Note: the PDK is modified. The flow below ran on IHP SG13G2 with a modified .lib file, in which the cells' delays, pin capacitances and power were randomly rescaled. The results are therefore not those of the original IHP SG13G2. The other PDK files (.lef, .gds, wire RC) are unchanged.

[src/rtl/csi_lane_aligner.sv]
// csi_lane_aligner: merges the HS byte streams of up to NUM_LANES D-PHY lanes
// into one word per byte clock. Every lane has a small deskew FIFO, so lanes
// that start a few bytes late are lined up before a word is emitted. At the
// tail of a packet, lanes that finish early are flagged through lane_strb_o.
//
// Handshake: lane_valid_o is a one-cycle qualifier with no ready. Every cycle
// in which it is high carries a merged word that the consumer must take.
// lane_strb_o marks which byte lanes of lane_data_o are present. Bytes whose
// strobe is low are always 0x00.
module csi_lane_aligner #(
  parameter int NUM_LANES  = 4,
  parameter int SKEW_DEPTH = 4
) (
  input  logic                         rx_byte_clk_hs_i,
  input  logic                         reset_i,
  input  logic [$clog2(NUM_LANES):0]   active_lanes_i,
  input  logic [NUM_LANES-1:0]         rx_valid_hs_i,
  input  logic [8*NUM_LANES-1:0]       rx_data_hs_i,
  output logic                         lane_valid_o,
  output logic [8*NUM_LANES-1:0]       lane_data_o,
  output logic [NUM_LANES-1:0]         lane_strb_o,
  output logic                         skew_err_o,
  output logic                         busy_o
);

  localparam int AW = $clog2(NUM_LANES) + 1;
  localparam int PW = $clog2(SKEW_DEPTH);
  localparam int CW = PW + 1;

  typedef enum logic [2:0] {
    S_IDLE   = 3'd0,
    S_ALIGN  = 3'd1,
    S_STREAM = 3'd2,
    S_DRAIN  = 3'd3,
    S_ERR    = 3'd4
  } state_e;

  // control state
  state_e                 state_q, state_d;
  logic [AW-1:0]          n_q, n_d;
  logic [CW-1:0]          align_cnt_q, align_cnt_d;
  logic                   restart_q, restart_d;

  // per-lane FIFOs
  logic [7:0]             mem_q [NUM_LANES][SKEW_DEPTH];
  logic [7:0]             mem_d [NUM_LANES][SKEW_DEPTH];
  logic [PW-1:0]          wr_q  [NUM_LANES];
  logic [PW-1:0]          wr_d  [NUM_LANES];
  logic [PW-1:0]          rd_q  [NUM_LANES];
  logic [PW-1:0]          rd_d  [NUM_LANES];
  logic [CW-1:0]          cnt_q [NUM_LANES];
  logic [CW-1:0]          cnt_d [NUM_LANES];
  logic [CW-1:0]          cnt_nxt [NUM_LANES];

  // registered outputs
  logic                   valid_q, valid_d;
  logic [8*NUM_LANES-1:0] data_q, data_d;
  logic [NUM_LANES-1:0]   strb_q, strb_d;
  logic                   skew_err_q, skew_err_d;

  // combinational helpers
  logic [AW-1:0]          n_clamp;
  logic [AW-1:0]          n_eff;
  logic [NUM_LANES-1:0]   act;
  logic [NUM_LANES-1:0]   nonempty;
  logic [NUM_LANES-1:0]   full;
  logic [NUM_LANES-1:0]   push;
  logic [NUM_LANES-1:0]   pop;
  logic                   any_valid;
  logic                   all_ready;
  logic                   overflow;
  logic                   drained;
  logic                   err;

  // Clamp the requested lane count. The live input only matters while
  // IDLE; once a packet has started, the held copy is used.
  always_comb begin
    n_clamp = active_lanes_i;
    if (active_lanes_i == '0) begin
      n_clamp = AW'(1);
    end else if (active_lanes_i > AW'(NUM_LANES)) begin
      n_clamp = AW'(NUM_LANES);
    end
    n_eff = (state_q == S_IDLE) ? n_clamp : n_q;
    act      = '0;
    nonempty = '0;
    full     = '0;
    for (int k = 0; k < NUM_LANES; k++) begin
      act[k]      = (AW'(k) < n_eff);
      nonempty[k] = (cnt_q[k] != '0);
      full[k]     = (cnt_q[k] == CW'(SKEW_DEPTH));
    end
  end

  // Push/pop decisions. Words form only when every active lane holds a byte,
  // except in DRAIN, where whatever is left in each lane is flushed out.
  always_comb begin
    push = act & rx_valid_hs_i;
    if (state_q == S_ERR) begin
      push = '0;
    end
    any_valid = |(act & rx_valid_hs_i);
    all_ready = &(nonempty | ~act);
    overflow  = |(push & full);
    pop       = '0;
    case (state_q)
      S_ALIGN, S_STREAM: pop = all_ready ? act : '0;
      S_DRAIN:           pop = nonempty & act;
      default:           pop = '0;
    endcase
    drained = 1'b1;
    for (int k = 0; k < NUM_LANES; k++) begin
      cnt_nxt[k] = cnt_q[k] + CW'(push[k]) - CW'(pop[k]);
      if (cnt_nxt[k] != '0) begin
        drained = 1'b0;
      end
    end
  end

  // Packet FSM. Any error flushes the FIFOs and parks the block in ERR
  // until the active lanes go quiet.
  always_comb begin
    state_d     = state_q;
    n_d         = n_q;
    align_cnt_d = align_cnt_q;
    restart_d   = restart_q;
    err         = 1'b0;
    case (state_q)
      S_IDLE: begin
        n_d         = n_clamp;
        align_cnt_d = '0;
        restart_d   = 1'b0;
        if (any_valid) begin
          state_d = S_ALIGN;
        end
      end
      S_ALIGN: begin
        if (|pop) begin
          state_d = S_STREAM;
        end else begin
          align_cnt_d = align_cnt_q + CW'(1);
          if (align_cnt_d == CW'(SKEW_DEPTH)) begin
            err = 1'b1;
          end
        end
      end
      S_STREAM: begin
        if (!any_valid) begin
          state_d = S_DRAIN;
        end
      end
      S_DRAIN: begin
        align_cnt_d = '0;
        if (any_valid) begin
          restart_d = 1'b1;
        end
        if (drained) begin
          state_d   = restart_q ? S_ALIGN : S_IDLE;
          restart_d = 1'b0;
        end
      end
      S_ERR: begin
        if (!any_valid) begin
          state_d = S_IDLE;
        end
      end
      default: state_d = S_IDLE;
    endcase
    if (overflow) begin
      err = 1'b1;
    end
    if (err) begin
      state_d     = S_ERR;
      align_cnt_d = '0;
      restart_d   = 1'b0;
    end
  end

  // FIFO storage and pointers. A flush rewinds the pointers and drops the
  // byte that caused the error.
  always_comb begin
    mem_d = mem_q;
    for (int k = 0; k < NUM_LANES; k++) begin
      wr_d[k]  = wr_q[k];
      rd_d[k]  = rd_q[k];
      cnt_d[k] = cnt_nxt[k];
      if (push[k]) begin
        mem_d[k][wr_q[k]] = rx_data_hs_i[8*k +: 8];
        wr_d[k]           = wr_q[k] + PW'(1);
      end
      if (pop[k]) begin
        rd_d[k] = rd_q[k] + PW'(1);
      end
      if (err) begin
        wr_d[k]  = '0;
        rd_d[k]  = '0;
        cnt_d[k] = '0;
      end
    end
  end

  // Output word: popped bytes with their strobes, zero when nothing pops.
  always_comb begin
    data_d = '0;
    for (int k = 0; k < NUM_LANES; k++) begin
      if (pop[k]) begin
        data_d[8*k +: 8] = mem_q[k][rd_q[k]];
      end
    end
    strb_d  = pop;
    valid_d = |pop;
    if (err) begin
      data_d  = '0;
      strb_d  = '0;
      valid_d = 1'b0;
    end
    skew_err_d = err;
  end

  // Control and output registers with synchronous reset.
  always_ff @(posedge rx_byte_clk_hs_i) begin
    if (reset_i) begin
      state_q     <= S_IDLE;
      n_q         <= AW'(NUM_LANES);
      align_cnt_q <= '0;
      restart_q   <= 1'b0;
      valid_q     <= 1'b0;
      data_q      <= '0;
      strb_q      <= '0;
      skew_err_q  <= 1'b0;
      for (int k = 0; k < NUM_LANES; k++) begin
        wr_q[k]  <= '0;
        rd_q[k]  <= '0;
        cnt_q[k] <= '0;
      end
    end else begin
      state_q     <= state_d;
      n_q         <= n_d;
      align_cnt_q <= align_cnt_d;
      restart_q   <= restart_d;
      valid_q     <= valid_d;
      data_q      <= data_d;
      strb_q      <= strb_d;
      skew_err_q  <= skew_err_d;
      for (int k = 0; k < NUM_LANES; k++) begin
        wr_q[k]  <= wr_d[k];
        rd_q[k]  <= rd_d[k];
        cnt_q[k] <= cnt_d[k];
      end
    end
  end

  // FIFO byte storage needs no reset: contents are only read when counted.
  always_ff @(posedge rx_byte_clk_hs_i) begin
    mem_q <= mem_d;
  end

  assign lane_valid_o = valid_q;
  assign lane_data_o  = data_q;
  assign lane_strb_o  = strb_q;
  assign skew_err_o   = skew_err_q;
  assign busy_o       = (state_q != S_IDLE);

endmodule

[config.mk]
export PLATFORM = ihp-sg13g2
export DESIGN_NAME = csi_lane_aligner
export DESIGN_NICKNAME = d
export VERILOG_FILES = /design/src/rtl/csi_lane_aligner.sv
export SDC_FILE = /design/constraint.sdc
export NUM_CORES = 1
export LEC_CHECK = 0
export BUFFER_PORTS_ARGS = -buffer_cell sg13g2_buf_2
export CAP_MARGIN = 15
export CORE_ASPECT_RATIO = 0.7
export CORE_MARGIN = 22
export CORE_UTILIZATION = 50
export DETAILED_ROUTE_END_ITERATION = 8
export LIB_FILES = /design/modified/sg13g2_stdcell_typ_1p20V_25C.lib
export PLACE_DENSITY = 0.71
export SYNTH_ARGS = -nofsm -noshare
export SYNTH_HDL_FRONTEND = slang
export SYNTH_SLANG_ARGS = --single-unit
export TNS_END_PERCENT = 50
[constraint.sdc]
create_clock -name rx_byte_clk_hs_i -period 3.57 [get_ports rx_byte_clk_hs_i]
set_clock_uncertainty 0.05 [all_clocks]
set_input_delay 0.1785 -clock rx_byte_clk_hs_i [delete_from_list [all_inputs] [get_ports rx_byte_clk_hs_i]]
set_output_delay 0.1785 -clock rx_byte_clk_hs_i [all_outputs]
set_load 0.01 [all_outputs]
[ihp-sg13g2_excerpts/config.mk]
# Some lines of ihp-sg13g2/config.mk
# The design's config.mk overrides what is set with ?=.
export DONT_USE_CELLS += \
sg13g2_lgcp_1 \
sg13g2_sighold \
sg13g2_slgcp_1 \
sg13g2_dfrbp_2
export IO_PLACER_V ?= Metal2
export IO_PLACER_H ?= Metal3
export MIN_ROUTING_LAYER    ?= Metal2
export MAX_ROUTING_LAYER    ?= Metal5
[ihp-sg13g2_excerpts/tech.lef]
# Some lines of ihp-sg13g2/lef/sg13g2_tech.lef
LAYER Metal1
  TYPE ROUTING ;
  DIRECTION HORIZONTAL ;
  PITCH 0.42 ;
  WIDTH 0.16 ;
END Metal1
LAYER Metal2
  TYPE ROUTING ;
  DIRECTION VERTICAL ;
  PITCH 0.48 ;
  WIDTH 0.20 ;
END Metal2
LAYER Metal3
  TYPE ROUTING ;
  DIRECTION HORIZONTAL ;
  PITCH 0.42 ;
  WIDTH 0.20 ;
END Metal3
LAYER Metal4
  TYPE ROUTING ;
  DIRECTION VERTICAL ;
  PITCH 0.48 ;
  WIDTH 0.20 ;
END Metal4
LAYER Metal5
  TYPE ROUTING ;
  DIRECTION HORIZONTAL ;
  PITCH 0.42 ;
  WIDTH 0.20 ;
END Metal5
# Some lines of ihp-sg13g2/lef/sg13g2_stdcell.lef
SITE CoreSite
  CLASS CORE ;
  SIZE 0.48 BY 3.78 ;
END CoreSite
[ihp-sg13g2_excerpts/setRC.tcl]
# Some lines of ihp-sg13g2/setRC.tcl
# Resistance in kohm and capacitance in pF, per um of wire. Final timing uses extracted values instead.
set_layer_rc -layer Metal2 -resistance 2.53519E-03 -capacitance 1.69121E-04
set_layer_rc -layer Metal3 -resistance 1.54329E-03 -capacitance 1.82832E-04
set_layer_rc -layer Metal4 -resistance 6.31424E-04 -capacitance 1.66454E-04
set_layer_rc -layer Metal5 -resistance 6.84051E-04 -capacitance 8.57431E-05
set_wire_rc -signal -resistance 2.07259E-03 -capacitance 1.73072E-04
set_wire_rc -clock -resistance 2.48603E-03 -capacitance 1.44812E-04
[ihp-sg13g2_excerpts/modified/cells.lib]
/* Modified .lib (not the original IHP SG13G2 values) */
/* An excerpt, not the whole library; the values are the modified ones that the flow read. Cells:
   for some kinds of gate, the type with the most total area after synthesis (run 1). It also covers
   part of the worst setup path after layout (run 1). Some of that path's arcs have their delay
   table, with only the index points near the path's slews and loads. Where several tables fit an
   arc's edges, the slowest sets its delay; tables that set no delay on this path are left out. The
   other tables are samples, cut to their first index points. Other cells, attributes and tables are
   omitted. */
/* /design/modified/sg13g2_stdcell_typ_1p20V_25C.lib (modified) */
library (sg13g2_stdcell_typ_1p20V_25C) {
  delay_model : table_lookup;
  capacitive_load_unit (1,pf);
  leakage_power_unit : "1pW";
  time_unit : "1ns";
  voltage_unit : "1V";
  nom_voltage : 1.2;
  power_lut_template (POWER_7x7ds1) {
    variable_1 : input_transition_time;
    variable_2 : total_output_net_capacitance;
  }
  lu_table_template (TIMING_DELAY_7x7ds1) {
    variable_1 : input_net_transition;
    variable_2 : total_output_net_capacitance;
  }
  power_lut_template (passive_POWER_7x1ds1) {
    variable_1 : input_transition_time;
  }
  cell (sg13g2_a21o_1) {
    area : 12.7008;
    pin (X) {
      direction : "output";
      function : "((A1*A2)+B1)";
      timing () {
        related_pin : "A1";
        timing_sense : positive_unate;
        timing_type : combinational;
        when : "!B1";
        cell_rise (TIMING_DELAY_7x7ds1) {
          index_1 ("0.0186, 0.0966, 0.174");
          index_2 ("0.001, 0.0234, 0.039, 0.0648");
          values ( \
            "0.0581535, 0.109051, 0.140741, 0.192406", \
            "0.083983, 0.13497, 0.166645, 0.218476", \
            "0.102288, 0.154084, 0.185783, 0.237619" \
          );
        }
      }
    }
    pin (A1) {
      direction : "input";
      capacitance : 0.00293499;
    }
    pin (A2) {
      direction : "input";
      capacitance : 0.00303193;
    }
    pin (B1) {
      direction : "input";
      capacitance : 0.00284216;
    }
  }
  cell (sg13g2_a21oi_1) {
    area : 9.072;
    cell_leakage_power : 73.2653;
    pin (Y) {
      direction : "output";
      function : "!((A1*A2)+B1)";
    }
    pin (A1) {
      direction : "input";
      capacitance : 0.00325503;
    }
    pin (A2) {
      direction : "input";
      capacitance : 0.00329345;
    }
    pin (B1) {
      direction : "input";
      capacitance : 0.00310855;
    }
  }
  cell (sg13g2_and2_1) {
    area : 9.072;
    cell_leakage_power : 77.0616;
    pin (X) {
      direction : "output";
      function : "(A*B)";
      timing () {
        related_pin : "A";
        timing_sense : positive_unate;
        timing_type : combinational;
        cell_rise (TIMING_DELAY_7x7ds1) {
          index_1 ("0.0966, 0.174");
          index_2 ("0.001, 0.0234, 0.039");
          values ( \
            "0.0945477, 0.161515, 0.203397", \
            "0.114827, 0.182587, 0.224686" \
          );
        }
      }
      internal_power () {
        related_pin : "B";
        rise_power (POWER_7x7ds1) {
          index_1 ("0.0186, 0.0966, 0.174");
          index_2 ("0.001, 0.0234");
          values ( \
            "0.0104891, 0.0110293", \
            "0.0101582, 0.0106418", \
            "0.0100979, 0.010501" \
          );
        }
      }
    }
    pin (A) {
      direction : "input";
      capacitance : 0.00256799;
    }
    pin (B) {
      direction : "input";
      capacitance : 0.00256148;
    }
  }
  cell (sg13g2_buf_1) {
    area : 7.2576;
    cell_leakage_power : 63.9839;
    pin (X) {
      direction : "output";
      function : "A";
      timing () {
        related_pin : "A";
        timing_sense : positive_unate;
        timing_type : combinational;
        cell_rise (TIMING_DELAY_7x7ds1) {
          index_1 ("0.0186, 0.0966, 0.174");
          index_2 ("0.001, 0.0234, 0.039, 0.0648");
          values ( \
            "0.0357846, 0.0830268, 0.114402, 0.16619", \
            "0.0597415, 0.107444, 0.13887, 0.190577", \
            "0.0747274, 0.122961, 0.154327, 0.206121" \
          );
        }
      }
    }
    pin (A) {
      direction : "input";
      capacitance : 0.00239919;
    }
  }
  cell (sg13g2_dfrbpq_1) {
    area : 48.9888;
    cell_leakage_power : 367.572;
    pin (Q) {
      direction : "output";
      function : "IQ";
      timing () {
        related_pin : "CLK";
        timing_sense : non_unate;
        timing_type : rising_edge;
        cell_fall (TIMING_DELAY_7x7ds1) {
          index_1 ("0.0186, 0.0966");
          index_2 ("0.001, 0.0234, 0.039, 0.0648");
          values ( \
            "0.0786854, 0.10665, 0.124303, 0.153438", \
            "0.0978659, 0.125895, 0.143618, 0.172738" \
          );
        }
      }
    }
    pin (CLK) {
      direction : "input";
      capacitance : 0.00252041;
      internal_power () {
        rise_power (passive_POWER_7x1ds1) {
          index_1 ("0.0186, 0.0966");
          values ( \
            "0.0123724, 0.0119398" \
          );
        }
      }
    }
    pin (D) {
      direction : "input";
      capacitance : 0.00129185;
    }
    pin (RESET_B) {
      direction : "input";
      capacitance : 0.00462886;
    }
    ff (IQ,IQN) {
      clear : "RESET_B'";
      clocked_on : "CLK";
      next_state : "D";
    }
  }
  cell (sg13g2_inv_1) {
    area : 5.4432;
    cell_leakage_power : 31.5016;
    pin (Y) {
      direction : "output";
      function : "!(A)";
      timing () {
        related_pin : "A";
        timing_sense : negative_unate;
        timing_type : combinational;
        cell_rise (TIMING_DELAY_7x7ds1) {
          index_1 ("0.0186, 0.0966");
          index_2 ("0.001, 0.0234");
          values ( \
            "0.0146009, 0.0602768", \
            "0.0282817, 0.0904391" \
          );
        }
      }
    }
    pin (A) {
      direction : "input";
      capacitance : 0.00243733;
    }
  }
  cell (sg13g2_mux2_1) {
    area : 18.144;
    cell_leakage_power : 115.779;
    pin (X) {
      direction : "output";
      function : "(!S*A0)+(S*A1)";
      timing () {
        related_pin : "S";
        timing_sense : negative_unate;
        timing_type : combinational;
        when : "(A0 * !A1)";
        cell_fall (TIMING_DELAY_7x7ds1) {
          index_1 ("0.174, 0.3294, 0.6408");
          index_2 ("0.001, 0.0234");
          values ( \
            "0.129488, 0.173633", \
            "0.149934, 0.194141", \
            "0.179839, 0.224063" \
          );
        }
      }
      internal_power () {
        related_pin : "S";
        rise_power (POWER_7x7ds1) {
          index_1 ("0.0186, 0.0966");
          index_2 ("0.001, 0.0234, 0.039");
          values ( \
            "0.00989368, 0.0103085, 0.0103385", \
            "0.00979412, 0.0101879, 0.0102516" \
          );
        }
      }
    }
    pin (A0) {
      direction : "input";
      capacitance : 0.00222444;
    }
    pin (A1) {
      direction : "input";
      capacitance : 0.00230769;
    }
    pin (S) {
      direction : "input";
      capacitance : 0.00404025;
    }
  }
  cell (sg13g2_nand2_1) {
    area : 7.2576;
    cell_leakage_power : 45.4975;
    pin (Y) {
      direction : "output";
      function : "!(A*B)";
    }
    pin (A) {
      direction : "input";
      capacitance : 0.00317452;
    }
    pin (B) {
      direction : "input";
      capacitance : 0.00327593;
    }
  }
  cell (sg13g2_nand2b_1) {
    area : 9.072;
    pin (Y) {
      direction : "output";
      function : "!(!A_N*B)";
      timing () {
        related_pin : "A_N";
        timing_sense : positive_unate;
        timing_type : combinational;
        cell_fall (TIMING_DELAY_7x7ds1) {
          index_1 ("0.0186, 0.0966");
          index_2 ("0.0234, 0.039, 0.0648, 0.108");
          values ( \
            "0.13647, 0.191578, 0.282544, 0.434467", \
            "0.164679, 0.219919, 0.31099, 0.463309" \
          );
        }
      }
    }
    pin (A_N) {
      direction : "input";
      capacitance : 0.0024664;
    }
    pin (B) {
      direction : "input";
      capacitance : 0.00332791;
    }
  }
  cell (sg13g2_nor2_1) {
    area : 7.2576;
    cell_leakage_power : 36.4863;
    pin (Y) {
      direction : "output";
      function : "!(A+B)";
    }
    pin (A) {
      direction : "input";
      capacitance : 0.003588;
    }
    pin (B) {
      direction : "input";
      capacitance : 0.00344449;
    }
  }
  cell (sg13g2_nor3_2) {
    area : 16.3296;
    pin (Y) {
      direction : "output";
      function : "!(A+B+C)";
      timing () {
        related_pin : "A";
        timing_sense : negative_unate;
        timing_type : combinational;
        cell_rise (TIMING_DELAY_7x7ds1) {
          index_1 ("0.0186, 0.0966, 0.174");
          index_2 ("0.0468, 0.078, 0.1296");
          values ( \
            "0.20314, 0.304753, 0.472437", \
            "0.223385, 0.325366, 0.493573", \
            "0.23947, 0.341481, 0.509836" \
          );
        }
      }
    }
    pin (A) {
      direction : "input";
      capacitance : 0.00679643;
    }
    pin (B) {
      direction : "input";
      capacitance : 0.00678712;
    }
    pin (C) {
      direction : "input";
      capacitance : 0.00657478;
    }
  }
  cell (sg13g2_o21ai_1) {
    area : 9.072;
    cell_leakage_power : 59.5208;
    pin (Y) {
      direction : "output";
      function : "!((A1+A2)*B1)";
      timing () {
        related_pin : "A1";
        timing_sense : negative_unate;
        timing_type : combinational;
        cell_rise (TIMING_DELAY_7x7ds1) {
          index_1 ("0.0186, 0.0966, 0.174");
          index_2 ("0.001, 0.0234, 0.039");
          values ( \
            "0.043447, 0.145358, 0.21514", \
            "0.0619764, 0.166421, 0.236387", \
            "0.0740246, 0.184447, 0.254669" \
          );
        }
      }
    }
    pin (A1) {
      direction : "input";
      capacitance : 0.00293325;
    }
    pin (A2) {
      direction : "input";
      capacitance : 0.00290632;
    }
    pin (B1) {
      direction : "input";
      capacitance : 0.00279238;
    }
  }
  cell (sg13g2_or2_1) {
    area : 9.072;
    cell_leakage_power : 42.5112;
    pin (X) {
      direction : "output";
      function : "(A+B)";
      timing () {
        related_pin : "A";
        timing_sense : positive_unate;
        timing_type : combinational;
        cell_rise (TIMING_DELAY_7x7ds1) {
          index_1 ("0.0186, 0.0966");
          index_2 ("0.001, 0.0234, 0.039");
          values ( \
            "0.0445297, 0.0966494, 0.130961", \
            "0.073889, 0.126422, 0.160776" \
          );
        }
      }
    }
    pin (A) {
      direction : "input";
      capacitance : 0.00190094;
    }
    pin (B) {
      direction : "input";
      capacitance : 0.00176878;
    }
  }
  cell (sg13g2_tiehi) {
    area : 7.2576;
    cell_leakage_power : 25.5491;
    pin (L_HI) {
      direction : "output";
      function : "1";
    }
  }
  cell (sg13g2_xnor2_1) {
    area : 14.5152;
    cell_leakage_power : 112.965;
    pin (Y) {
      direction : "output";
      function : "!(A^B)";
      timing () {
        related_pin : "A";
        timing_sense : non_unate;
        timing_type : combinational;
        cell_rise (TIMING_DELAY_7x7ds1) {
          index_1 ("0.0186, 0.0966");
          index_2 ("0.001, 0.0234");
          values ( \
            "0.0288299, 0.0987999", \
            "0.043427, 0.115849" \
          );
        }
      }
    }
    pin (A) {
      direction : "input";
      capacitance : 0.00444121;
    }
    pin (B) {
      direction : "input";
      capacitance : 0.00401976;
    }
  }
}
Results with the modified .lib:
# Cells and area after synthesis (run 1), for the excerpt's cell types
# synth_cell_usage
cell,n,total_area_um2
dfrbpq_1,204,9993.7
mux2_1,135,2449.4
and2_1,41,372.0
nor2_1,50,362.9
xnor2_1,21,304.8
buf_1,39,283.0
a21oi_1,22,199.6
nand2_1,24,174.2
o21ai_1,18,163.3
inv_1,16,87.1
a21o_1,6,76.2
or2_1,8,72.6
nor3_2,2,32.7
nand2b_1,2,18.1
tiehi,1,7.3
types not in the excerpt (21),140,2460.0
all cells,729,17056.9

# Slew, load and delay along the final worst setup path (run 1)
# Loads are pin plus wire capacitance. Wire resistance can move a delay away from a plain table lookup.
# layout_path_start
kind,register -> register
launch_clk_at_ns,0.2065
# layout_arcs
cell,pins,edge_in_out,input_wire_delay_ns,input_transition_ns,output_load_pF,arc_delay_ns
dfrbpq_1,CLK to Q,rise to fall,0.0000,0.0175,0.0336,0.1178
nor3_2,A to Y,fall to rise,0.0002,0.0552,0.0526,0.2302
mux2_1,S to X,rise to fall,0.0021,0.2598,0.0140,0.1662
a22oi_1,A2 to Y,fall to rise,0.0001,0.0444,0.0247,0.1518
a21o_1,A1 to X,rise to rise,0.0003,0.1700,0.0279,0.1621
a221oi_1,A2 to Y,rise to fall,0.0004,0.0884,0.0088,0.0872
nand2b_1,A_N to Y,fall to fall,0.0001,0.0819,0.0470,0.2422
buf_1,A to X,fall to fall,0.0014,0.2366,0.0408,0.1545
buf_1,A to X,fall to fall,0.0004,0.0953,0.0287,0.1103
nor2_2,B to Y,fall to rise,0.0003,0.0684,0.0072,0.0483
buf_1,A to X,rise to rise,0.0001,0.0486,0.0362,0.1177
and2_1,A to X,rise to rise,0.0012,0.1104,0.0041,0.1074
# layout_path_end
arrival_ns,1.9090
required_ns,3.6621
slack_ns,1.7531

Results with the modified .lib:
==> results of run 1 <==
==> final timing paths <==
path,startpoint,to,cells past startpoint
setup / recovery,state_q[0],lane_data_o[10],11
hold / removal,reset_i,n_q[0],2
setup reg to reg,state_q[0],lane_data_o[10],11
hold reg to reg,rd_q[3][1],rd_q[3][1],2
==> worst reg2reg max path, delay by kind of cell, from the launching register on <==
kind	cells	stage delay, ns
muxes	1	0.17
and+or+nand+nor	4	0.63
buffers and inverters	3	0.39
AOI/OAI and AO/OA	3	0.40
DFF	1	0.12
==> cells in the final DEF, fill, tap and decap left out, types with 10 or more instances in the layout <==
cell / Yosys / routed
sg13g2_dfrbpq_1: 204 / 204
sg13g2_tiehi: 1 / 204
sg13g2_mux2_1: 135 / 135
sg13g2_buf_2: 2 / 79
sg13g2_nor2_1: 50 / 50
sg13g2_and2_1: 41 / 41
sg13g2_mux4_1: 32 / 32
sg13g2_buf_16: 1 / 28
sg13g2_nand2_1: 24 / 24
sg13g2_buf_1: 39 / 24
sg13g2_a21oi_1: 22 / 22
sg13g2_xnor2_1: 21 / 21
sg13g2_o21ai_1: 18 / 18
sg13g2_nor3_1: 17 / 17
sg13g2_inv_1: 16 / 16
sg13g2_nor2b_1: 14 / 14
sg13g2_nand3_1: 10 / 10
==> metal layers <==
| metal | share of wire [%] | up-vias | track usage, % |
|---|---|---|---|
| Metal1 | - | 3139 | - |
| Metal2 | 50 | 2466 | 15.1 |
| Metal3 | 48 | 74 | 12.1 |
| Metal4 | 1.2 | 8 | 0 |
| Metal5 | 0.36 | - | 0.0396 |
==> through the flow <==
stage / cell area, sq um / power (W)
after floorplan: 18500 / 0.00617
after global placement: 19000 / 0.00647
after detailed placement: 19000 / 0.00650
after CTS: 20400 / 0.00857
after global routing: 20400 / 0.00884
final: 20400 / 0.00853
==> cells in the mapped netlist <==
cell             instances
sg13g2_xor2_1            7
sg13g2_buf_1            39
sg13g2_dfrbpq_1        204
sg13g2_and3_1            4
sg13g2_o21ai_1          18
sg13g2_a21oi_1          22
sg13g2_nor2b_1          14
sg13g2_or3_1             5
sg13g2_nand3b_1          6
sg13g2_or2_1             8
sg13g2_nor2_1           50
sg13g2_nand2_1          24
sg13g2_xnor2_1          21
sg13g2_nor4_1            7
sg13g2_and2_1           41
sg13g2_nor3_2            2
sg13g2_buf_16            1
sg13g2_nor3_1           17
sg13g2_nand4_1           5
sg13g2_nand3_1          10
sg13g2_tiehi             1
sg13g2_nand2b_1          2
sg13g2_inv_1            16
sg13g2_a221oi_1          5
sg13g2_and3_2            1
sg13g2_nand2_2           1
sg13g2_buf_4             5
sg13g2_buf_2             2
sg13g2_a21o_1            6
sg13g2_inv_4             1
sg13g2_nor2_2            4
sg13g2_a22oi_1           8
sg13g2_and4_1            4
sg13g2_mux2_1          135
sg13g2_mux4_1           32
sg13g2_a21oi_2           1
==> kinds of logic after synthesis <==
| family | count (synthesis) | share of synthesized area (%) |
|---|---|---|
| other cells | 1 | 0.0425 |
| compound gates | 60 | 3.59 |
| mux | 167 | 21.5 |
| buf+inv | 64 | 3.03 |
| flops | 204 | 58.6 |
| simple gates | 205 | 10.9 |
| xor+xnor | 28 | 2.38 |
==> where the power goes <==
| part | switching (W) | internal (W) |
|---|---|---|
| combinational | 0.000615 | 0.000936 |
| clock | 0.000631 | 0.00140 |
| sequential | 0.000270 | 0.00467 |
==> sequential cells by signal (all words and copies together) (netlist names) <==
register	cells
mem_q	128
lane_data_o	32
cnt_q	12
rd_q	8
wr_q	8
lane_strb_o	4
align_cnt_q	3
n_q	3
state_q	3
lane_valid_o	1
restart_q	1
skew_err_o	1
==> cell type report <==
cell class / count / area (sq um) / share of cell area, %
Sequential cell: 204 / 9990 / 49.0
Multi-Input combinational cell: 460 / 6540 / 32.1
Tie cell: 204 / 1480 / 7.26
Clock buffer: 33 / 1390 / 6.80
Timing Repair Buffer: 103 / 891 / 4.37
Inverter: 17 / 98.0 / 0.480
Clock inverter: 1 / 10.9 / 0.0534
==> reports/metrics.yaml, run 1 <==
drtIter0Drc: 228
setup.worst_path.start_class: "register"
max-cap-violations: 0
post_synthesis_sequential_area_ratio_pct: 58.6
worst_setup_path_end_kind: "register"
clock_path_buffers: 3
first_global_vias: 6219
critPathArrivalTime_ns: 1.91
core_sq_um: 33300
post_synthesis_mean_instance_area_sq_um: 23.4
worst_margin_pin_slew_ns: 0.570
grt_first_pass_wirelength_um: 41900
count_of_final_max_slew_check_failures: 0
grt_max_degree: 9
ios: 80
synth_warnings: 1
vias_per_cell: 5.56
postCtsSetupRepairBufs: 0
worstSkewPairLatency_ns: 0.21
ys_top_cells_by_area: "sg13g2_dfrbpq_1, sg13g2_mux2_1, sg13g2_mux4_1"
drt.antenna.violating_nets: 0
dr_wl_metal4_um: 320
worst_path_top_cell_family_by_delay: "simple AND/OR/NAND/NOR gates"
tap_cells: 0
hold_viol_final: 0
replace_congestion: 0.498
hold_path.class: "input pin to register"
crit_path_max_fanout: 8
final.min_clock_period_ns: 1.82
drtPass1Iterations: 4
insertedDiodeCount: 0
power-per-cell-area_nw_per_um2: 418
num-fill-cells: 1637
leakagePower_nw: 451
die_area_sq_um: 52600
drc_errors: 0
instances_no_fill: 1022
netlist-cell-type-count: 36
setup_viol: 0
total_half_perimeter_wirelength_after_legalization_and_detailed_placement_um: 20000
max-vdd-ir-drop_v: 0.00643
hold_ws_ns: 0.0408
final_setup_margin_ns: 1.75
critical_path_required_ns: 3.66
layout.nets: 1062
path_common_cell: "sg13g2_buf_1"
vias: 5687
critPathKind: "register to register"
cts_htree_levels: 2
period_share_pct: 50.9
place_inst: 988
layout-area-overhead-vs-synth_pct: 19.6
die_height_um: 199
clock_sink_count: 204
layout.core_utilization_pct: 61.2
std_cell_rows: 40
cts_tree: "built"
setup_tns_ns: 0
overflow: 0
ff2ff_setup_slack_ns: 1.75
ctsHoldBuffers: 0
clock_tree.root_cell: "sg13g2_buf_8"
synth.largest_area_cell: "sg13g2_dfrbpq_1"
synth_top_area_share_pct: 58.6
rsz0062_at_grt: "false"
total_clock_buffers_created_by_cts: 31
cts.repair.resized: 0
wl_metal3_um: 12900
chipWidth_um: 265
drt_wl_total_um: 26700
antenna_found_initial: 0
pins_over_their_fanout_limit: 0
dp_worst_setup_slack_ns: 1.74
syn_area_sq_um: 17100
track_usage_pct: 6.74
slew_headroom_pct: 77.3
layout-drive-gt1-share_pct: 12.0
outcome: "finished, final reports clean"
synth_seq_cells: 204
critical_path_cell_sequence: "nor3_2 -> mux2_1 -> a22oi_1 -> a21o_1 -> a221oi_1 -> nand2b_1 -> buf_1 -> buf_1 -> nor2_2 -> buf_1 -> and2_1"
synthCells: 729
path_clk_slew_ns: 0.02
metal2_length_um: 13300
initial_core_util_pct: 51.2
wire_per_inst_um: 26.1
max_clock_freq_ghz: 0.550
slowest_stage_cell_crit_path: "sg13g2_nand2b_1"
max_stage_delay_ns: 0.24
crit_buf_inv: 3
portBuffers: 79
(Power assumes the default switching activity.)
==> run 2, diff against run 1 <==
==> constraint.sdc (replaced) <==
create_clock -name rx_byte_clk_hs_i -period 1.68 [get_ports rx_byte_clk_hs_i]
set_clock_uncertainty 0.05 [all_clocks]
set_input_delay 0.084 -clock rx_byte_clk_hs_i [delete_from_list [all_inputs] [get_ports rx_byte_clk_hs_i]]
set_output_delay 0.084 -clock rx_byte_clk_hs_i [all_outputs]
set_load 0.01 [all_outputs]
Results with the modified .lib:
==> run 2 against run 1 <==
First-iteration DRC count fell by 18%. Core utilization up 2.2 points. Maximum frequency grew 16%. Largest cell class unchanged. Largest power group unchanged.
==> reports/metrics.yaml, run 2 (synthesis results as in run 1) <==
worst_margin_pin_slew_ns: 0.257  # -0.314 ns
metal2_length_um: 14200  # +6.4%
top_signal_layer_used: "Metal5"
vias: 5837  # +2.6%
wire_per_inst_um: 25.5  # -2.3%
std_cell_rows: 40  # unchanged
cts_htree_levels: 2  # unchanged
instances_no_fill: 1080  # +5.7%
wl_metal3_um: 13100  # +1.3%
largest_reg_flops: 128  # unchanged
layout-drive-gt1-share_pct: 11.5  # -0.55 points
ios: 80  # unchanged
track_usage_pct: 6.84  # +0.10 points
pins_over_their_fanout_limit: 0  # unchanged
drt.antenna.violating_nets: 0  # unchanged
max-vdd-ir-drop_v: 0.00655  # +1.9%
drt_wl_total_um: 27500  # +3.2%
hold_path.class: "input pin to register"
vias_per_cell: 5.40  # -2.9%
place_inst: 1012  # +2.4%
path_clk_slew_ns: 0.02  # about the same
setup_tns_ns: 0  # unchanged
replace_congestion: 0.502  # +0.74%
total_clock_buffers_created_by_cts: 31  # unchanged
cts.repair.resized: 0  # unchanged
setup_viol: 0  # unchanged
rsz0062_at_grt: "false"
power-per-cell-area_nw_per_um2: 863  # +110%
clock_path_buffers: 3  # unchanged
count_of_final_max_slew_check_failures: 0  # unchanged
first_global_vias: 6375  # +2.5%
hold_viol_final: 0  # unchanged
grt_max_degree: 9  # unchanged
grt_first_pass_wirelength_um: 42800  # +2.1%
critPathArrivalTime_ns: 1.66  # -0.25 ns
overflow: 0  # unchanged
largest-register: "mem_q"
layout_common_cells: "sg13g2_dfrbpq_1, sg13g2_tiehi, sg13g2_mux2_1"
worstSkewPairLatency_ns: 0.20  # about the same
die_height_um: 199  # unchanged
clock_sink_count: 204  # unchanged
worst_setup_path_end_kind: "register"
critPathKind: "register to register"
die_area_sq_um: 52600  # unchanged
cts_tree: "built"
leakagePower_nw: 440  # -2.4%
chipWidth_um: 265  # unchanged
drc_errors: 0  # unchanged
total_half_perimeter_wirelength_after_legalization_and_detailed_placement_um: 20400  # +1.8%
critical_path_required_ns: 1.77  # -1.89 ns
outcome: "finished, final reports clean"
drtPass1Iterations: 4  # unchanged
antenna_found_initial: 0  # unchanged
core_sq_um: 33300  # unchanged
dr_wl_metal4_um: 140  # -56%
setup.worst_path.start_class: "register"
layout-area-overhead-vs-synth_pct: 23.9
max-cap-violations: 0  # unchanged
final.min_clock_period_ns: 1.57  # -0.247 ns
drtIter0Drc: 186  # -18%
max_clock_freq_ghz: 0.637  # +16%
layout.nets: 1120  # +5.5%
portBuffers: 79  # unchanged
crit_path_max_fanout: 6  # -2
tap_cells: 0  # unchanged
clock_tree.root_cell: "sg13g2_buf_8"
insertedDiodeCount: 0  # unchanged
slew_headroom_pct: 89.8  # +13 points
period_share_pct: 93.4  # +43 points
initial_core_util_pct: 51.2  # unchanged
==> run 2: metrics by stage <==
stage	hold slack (ns)	power, W	setup slack (ns)	util [%]	cell area, sq um
floorplan	0.0991	0.0131	0.296	-	18500
global placement	0.108	0.0138	0.174	57.6	19200
detailed placement	0.109	0.0139	0.146	57.6	19200
CTS	0.0275	0.0183	0.139	63.4	21100
global route	0.0290	0.0189	0.000132	63.4	21100
finish	0.0373	0.0182	0.110	63.4	21100
==> run 2: power by group <==
part           internal (W)  switching, W
Sequential          0.00993      0.000576
Clock               0.00298       0.00136
Combinational       0.00206       0.00132
==> run 2: path summary, 6_finish.rpt <==
| kind | slack [ns] | cells after the start | start | endpoint |
|---|---|---|---|---|
| max reg2reg | 0.11 | 10 | state_q[0] | state_q[0] |
| min | 0.04 | 4 | rx_valid_hs_i[2] | wr_q[2][0] |
| min reg2reg | 0.11 | 2 | rd_q[3][1] | rd_q[3][1] |
| max | 0.11 | 10 | state_q[0] | state_q[0] |
==> run 2: repair_timing <==
item,CTS,global route
setup buffers,0,0
setup endpoints to repair,0,0
hold buffers,34,0
hold endpoints to repair,132,0
==> run 2: per-layer routing <==
metal	track usage [%]	up-vias
Metal5	0.0791	-
Metal4	0.0167	9
Metal3	12.1	41
Metal2	15.5	2525
Metal1	-	3262
==> run 2: area by class of cell <==
cell class              count  area [sq um]
repair buffers            161          1620
fillers                  1596         12200
multi-input cells         460          6540
flip-flops and latches    204          9990
clock buffers              33          1390
tie cells                 204          1480
clock inverters             1          10.9
inverters                  17          98.0
==> run 2: worst max-delay path: stages (launching register included) <==
cell and delay, ns:
sg13g2_dfrbpq_1 0.12, sg13g2_nor3_2 0.20, sg13g2_mux2_1 0.17, sg13g2_a22oi_1 0.16, sg13g2_and3_2 0.21, sg13g2_o21ai_1 0.07, sg13g2_buf_1 0.10, sg13g2_xnor2_1 0.07
sg13g2_and4_1 0.17, sg13g2_and3_1 0.15, sg13g2_o21ai_1 0.05
==> run 3, diff against run 2 <==
--- a/config.mk
+++ b/config.mk
@@ -9,10 +9,10 @@
 export CAP_MARGIN = 15
 export CORE_ASPECT_RATIO = 0.7
 export CORE_MARGIN = 22
-export CORE_UTILIZATION = 50
+export CORE_UTILIZATION = 59
 export DETAILED_ROUTE_END_ITERATION = 8
 export LIB_FILES = /design/modified/sg13g2_stdcell_typ_1p20V_25C.lib
-export PLACE_DENSITY = 0.71
+export PLACE_DENSITY = 0.82
 export SYNTH_ARGS = -nofsm -noshare
 export SYNTH_HDL_FRONTEND = slang
 export SYNTH_SLANG_ARGS = --single-unit
Results with the modified .lib:
==> run 3 against run 2 <==
Worst hold slack gained 0.0098 ns. Core utilization grew 11 points. Sequential cell count is the same. Global-route usage grew 1.2 points. Non-clock buffer count shrank 3. Highest routed layer is now Metal4. Clock power is essentially flat. Critical path depth grew 1. Sequential share of layout area is essentially flat. Power is essentially flat.
==> reports/metrics.yaml, run 3 (synthesis results as in run 1) <==
outcome: "finished, final reports clean"
worst_margin_pin_slew_ns: 0.389  # +0.132 ns
power_report.internal_total_w: 0.0150  # about the same
hold_path.class: "input pin to register"
setup_viol: 0  # unchanged
drc_errors: 0  # unchanged
p_switching_w: 0.00327  # +0.54%
first_global_vias: 6598  # +3.5%
drt.antenna.violating_nets: 0  # unchanged
wire_per_inst_um: 25.6  # +0.25%
totalPowerFinal_w: 0.0182  # about the same
layout-area-overhead-vs-synth_pct: 23.8
antenna_found_initial: 0  # unchanged
p_sw_share_pct: 17.9  # +0.081 points
total_clock_buffers_created_by_cts: 31  # unchanged
clock_path_buffers: 3  # unchanged
critPathKind: "register to register"
instances_no_fill: 1077  # -0.28%
worstSkewPairLatency_ns: 0.21  # about the same
overflow: 0  # unchanged
max_clock_freq_ghz: 0.655  # +2.8%
ctsHoldBuffers: 34  # unchanged
hold_viol_final: 0  # unchanged
path_clk_slew_ns: 0.02  # about the same
die_area_sq_um: 46000  # -12%
slew_headroom_pct: 84.5  # -5.3 points
num-fill-cells: 1157  # -28%
std_cell_rows: 37  # -7.5%
period_share_pct: 90.9  # -2.5 points
insertedDiodeCount: 0  # unchanged
total_half_perimeter_wirelength_after_legalization_and_detailed_placement_um: 20300  # -0.46%
power-per-cell-area_nw_per_um2: 864  # +0.19%
portBuffers: 79  # unchanged
rsz0062_at_grt: "false"
worst_setup_path_end_kind: "register"
pins_over_their_fanout_limit: 0  # unchanged
crit_path_max_fanout: 8  # +2
layout_common_cells: "sg13g2_dfrbpq_1, sg13g2_tiehi, sg13g2_mux2_1"
chipWidth_um: 247  # -6.6%
layout-drive-gt1-share_pct: 11.5  # +0.032 points
tap_cells: 0  # unchanged
setup.worst_path.start_class: "register"
postCtsSetupRepairBufs: 0  # unchanged
critical_path_required_ns: 1.78  # about the same
core_sq_um: 28400  # -15%
dp_worst_setup_slack_ns: 0.177  # +0.0310 ns
layout.nets: 1117  # -0.27%
grt_first_pass_wirelength_um: 43700  # +2.1%
share_comb_of_total_power_pct: 18.6  # about the same
critical_path.reg2reg.startpoint: "state_q[0]"
leakagePower_nw: 310  # -30%
drtIter0Drc: 238  # +28%
max-vdd-ir-drop_v: 0.00875  # +34%
initial_core_util_pct: 60.1  # +8.9 points
die_height_um: 186  # -6.2%
drtPass1Iterations: 4  # unchanged
cts_tree: "built"
critPathArrivalTime_ns: 1.62  # -0.04 ns
largest-register: "mem_q"
max-cap-violations: 0  # unchanged
final_setup_margin_ns: 0.153  # +0.0428 ns
vias: 5984  # +2.5%
ios: 80  # unchanged
ff2ff_setup_slack_ns: 0.15  # +0.04 ns
seqPwrFrac_pct: 57.6  # about the same
worst_setup_path_startpoint: "state_q[0]"
clock_sink_count: 204  # unchanged
place_inst: 1009  # -0.30%
track_usage_pct: 7.99  # +1.2 points
final.min_clock_period_ns: 1.53  # -0.0428 ns
largest_reg_flops: 128  # unchanged
replace_congestion: 0.516  # +2.8%
count_of_final_max_slew_check_failures: 0  # unchanged
hold_ws_ns: 0.0471  # +0.00978 ns
holdCritStartpoint: "rx_valid_hs_i[2]"
cts_htree_levels: 2  # unchanged
drt_wl_total_um: 27500  # about the same
grt_max_degree: 9  # unchanged
clkPwrFrac_pct: 23.7  # about the same
cts.repair.resized: 0  # unchanged
setup_tns_ns: 0  # unchanged
clock_tree.root_cell: "sg13g2_buf_8"
vias_per_cell: 5.56  # +2.8%
[run 3: cell count changes in the layout (fill, tap and decap cells not counted)]
cell / change
sg13g2_buf_1: -3
[run 3: metal layers]
metal   vias to the layer above  wire length, um  GRT usage [%]
Metal1                     3266                -              -
Metal3                       68            12800           13.6
Metal4                        0              270              0
Metal5                        -                0              0
Metal2                     2650            14400           19.0
[run 3: metrics by stage]
stage	utilization [%]	instance area, sq um
after detailed placement	67.5	19200
final	74.3	21100
after CTS	74.3	21100
after floorplan	-	18500
after global routing	74.3	21100
after global placement	67.5	19200
[run 3: critical path: stages (launching register included)]
cell and delay [ns]:
sg13g2_dfrbpq_1 0.12, sg13g2_nor3_2 0.17, sg13g2_inv_4 0.04, sg13g2_buf_1 0.10, sg13g2_o21ai_1 0.12, sg13g2_nand4_1 0.16, sg13g2_a221oi_1 0.13, sg13g2_nand2_1 0.07
sg13g2_nor4_1 0.12, sg13g2_and4_1 0.19, sg13g2_and4_1 0.16, sg13g2_nor3_1 0.03
[run 3: layout make-up]
cell class | count | area, sq um | area share [%]
clock buffer | 33 | 1390 | 6.58
inverter | 17 | 98.0 | 0.464
multi-input combinational | 460 | 6540 | 31.0
sequential | 204 | 9990 | 47.3
timing repair buffer | 158 | 1600 | 7.58
tie | 204 | 1480 | 7.01
clock inverter | 1 | 10.9 | 0.0516
[run 3: path summary, 6_finish.rpt]
| path | endpoint | depth (start not counted) |
|---|---|---|
| worst min-delay path | wr_q[2][0] | 4 |
| worst max register to register | restart_q | 11 |
| worst min register to register | align_cnt_q[2] | 2 |
| worst max-delay path | restart_q | 11 |
[run 3: power by group through the flow]
stage	combinational, W	sequential, W	clock (W)
2_1_floorplan	0.00283	0.0103	0
3_3_place_gp	0.00322	0.0105	0
3_5_place_dp	0.00329	0.0106	0
4_1_cts	0.00339	0.0105	0.00439
5_1_grt	0.00367	0.0107	0.00454
6_report	0.00339	0.0105	0.00433
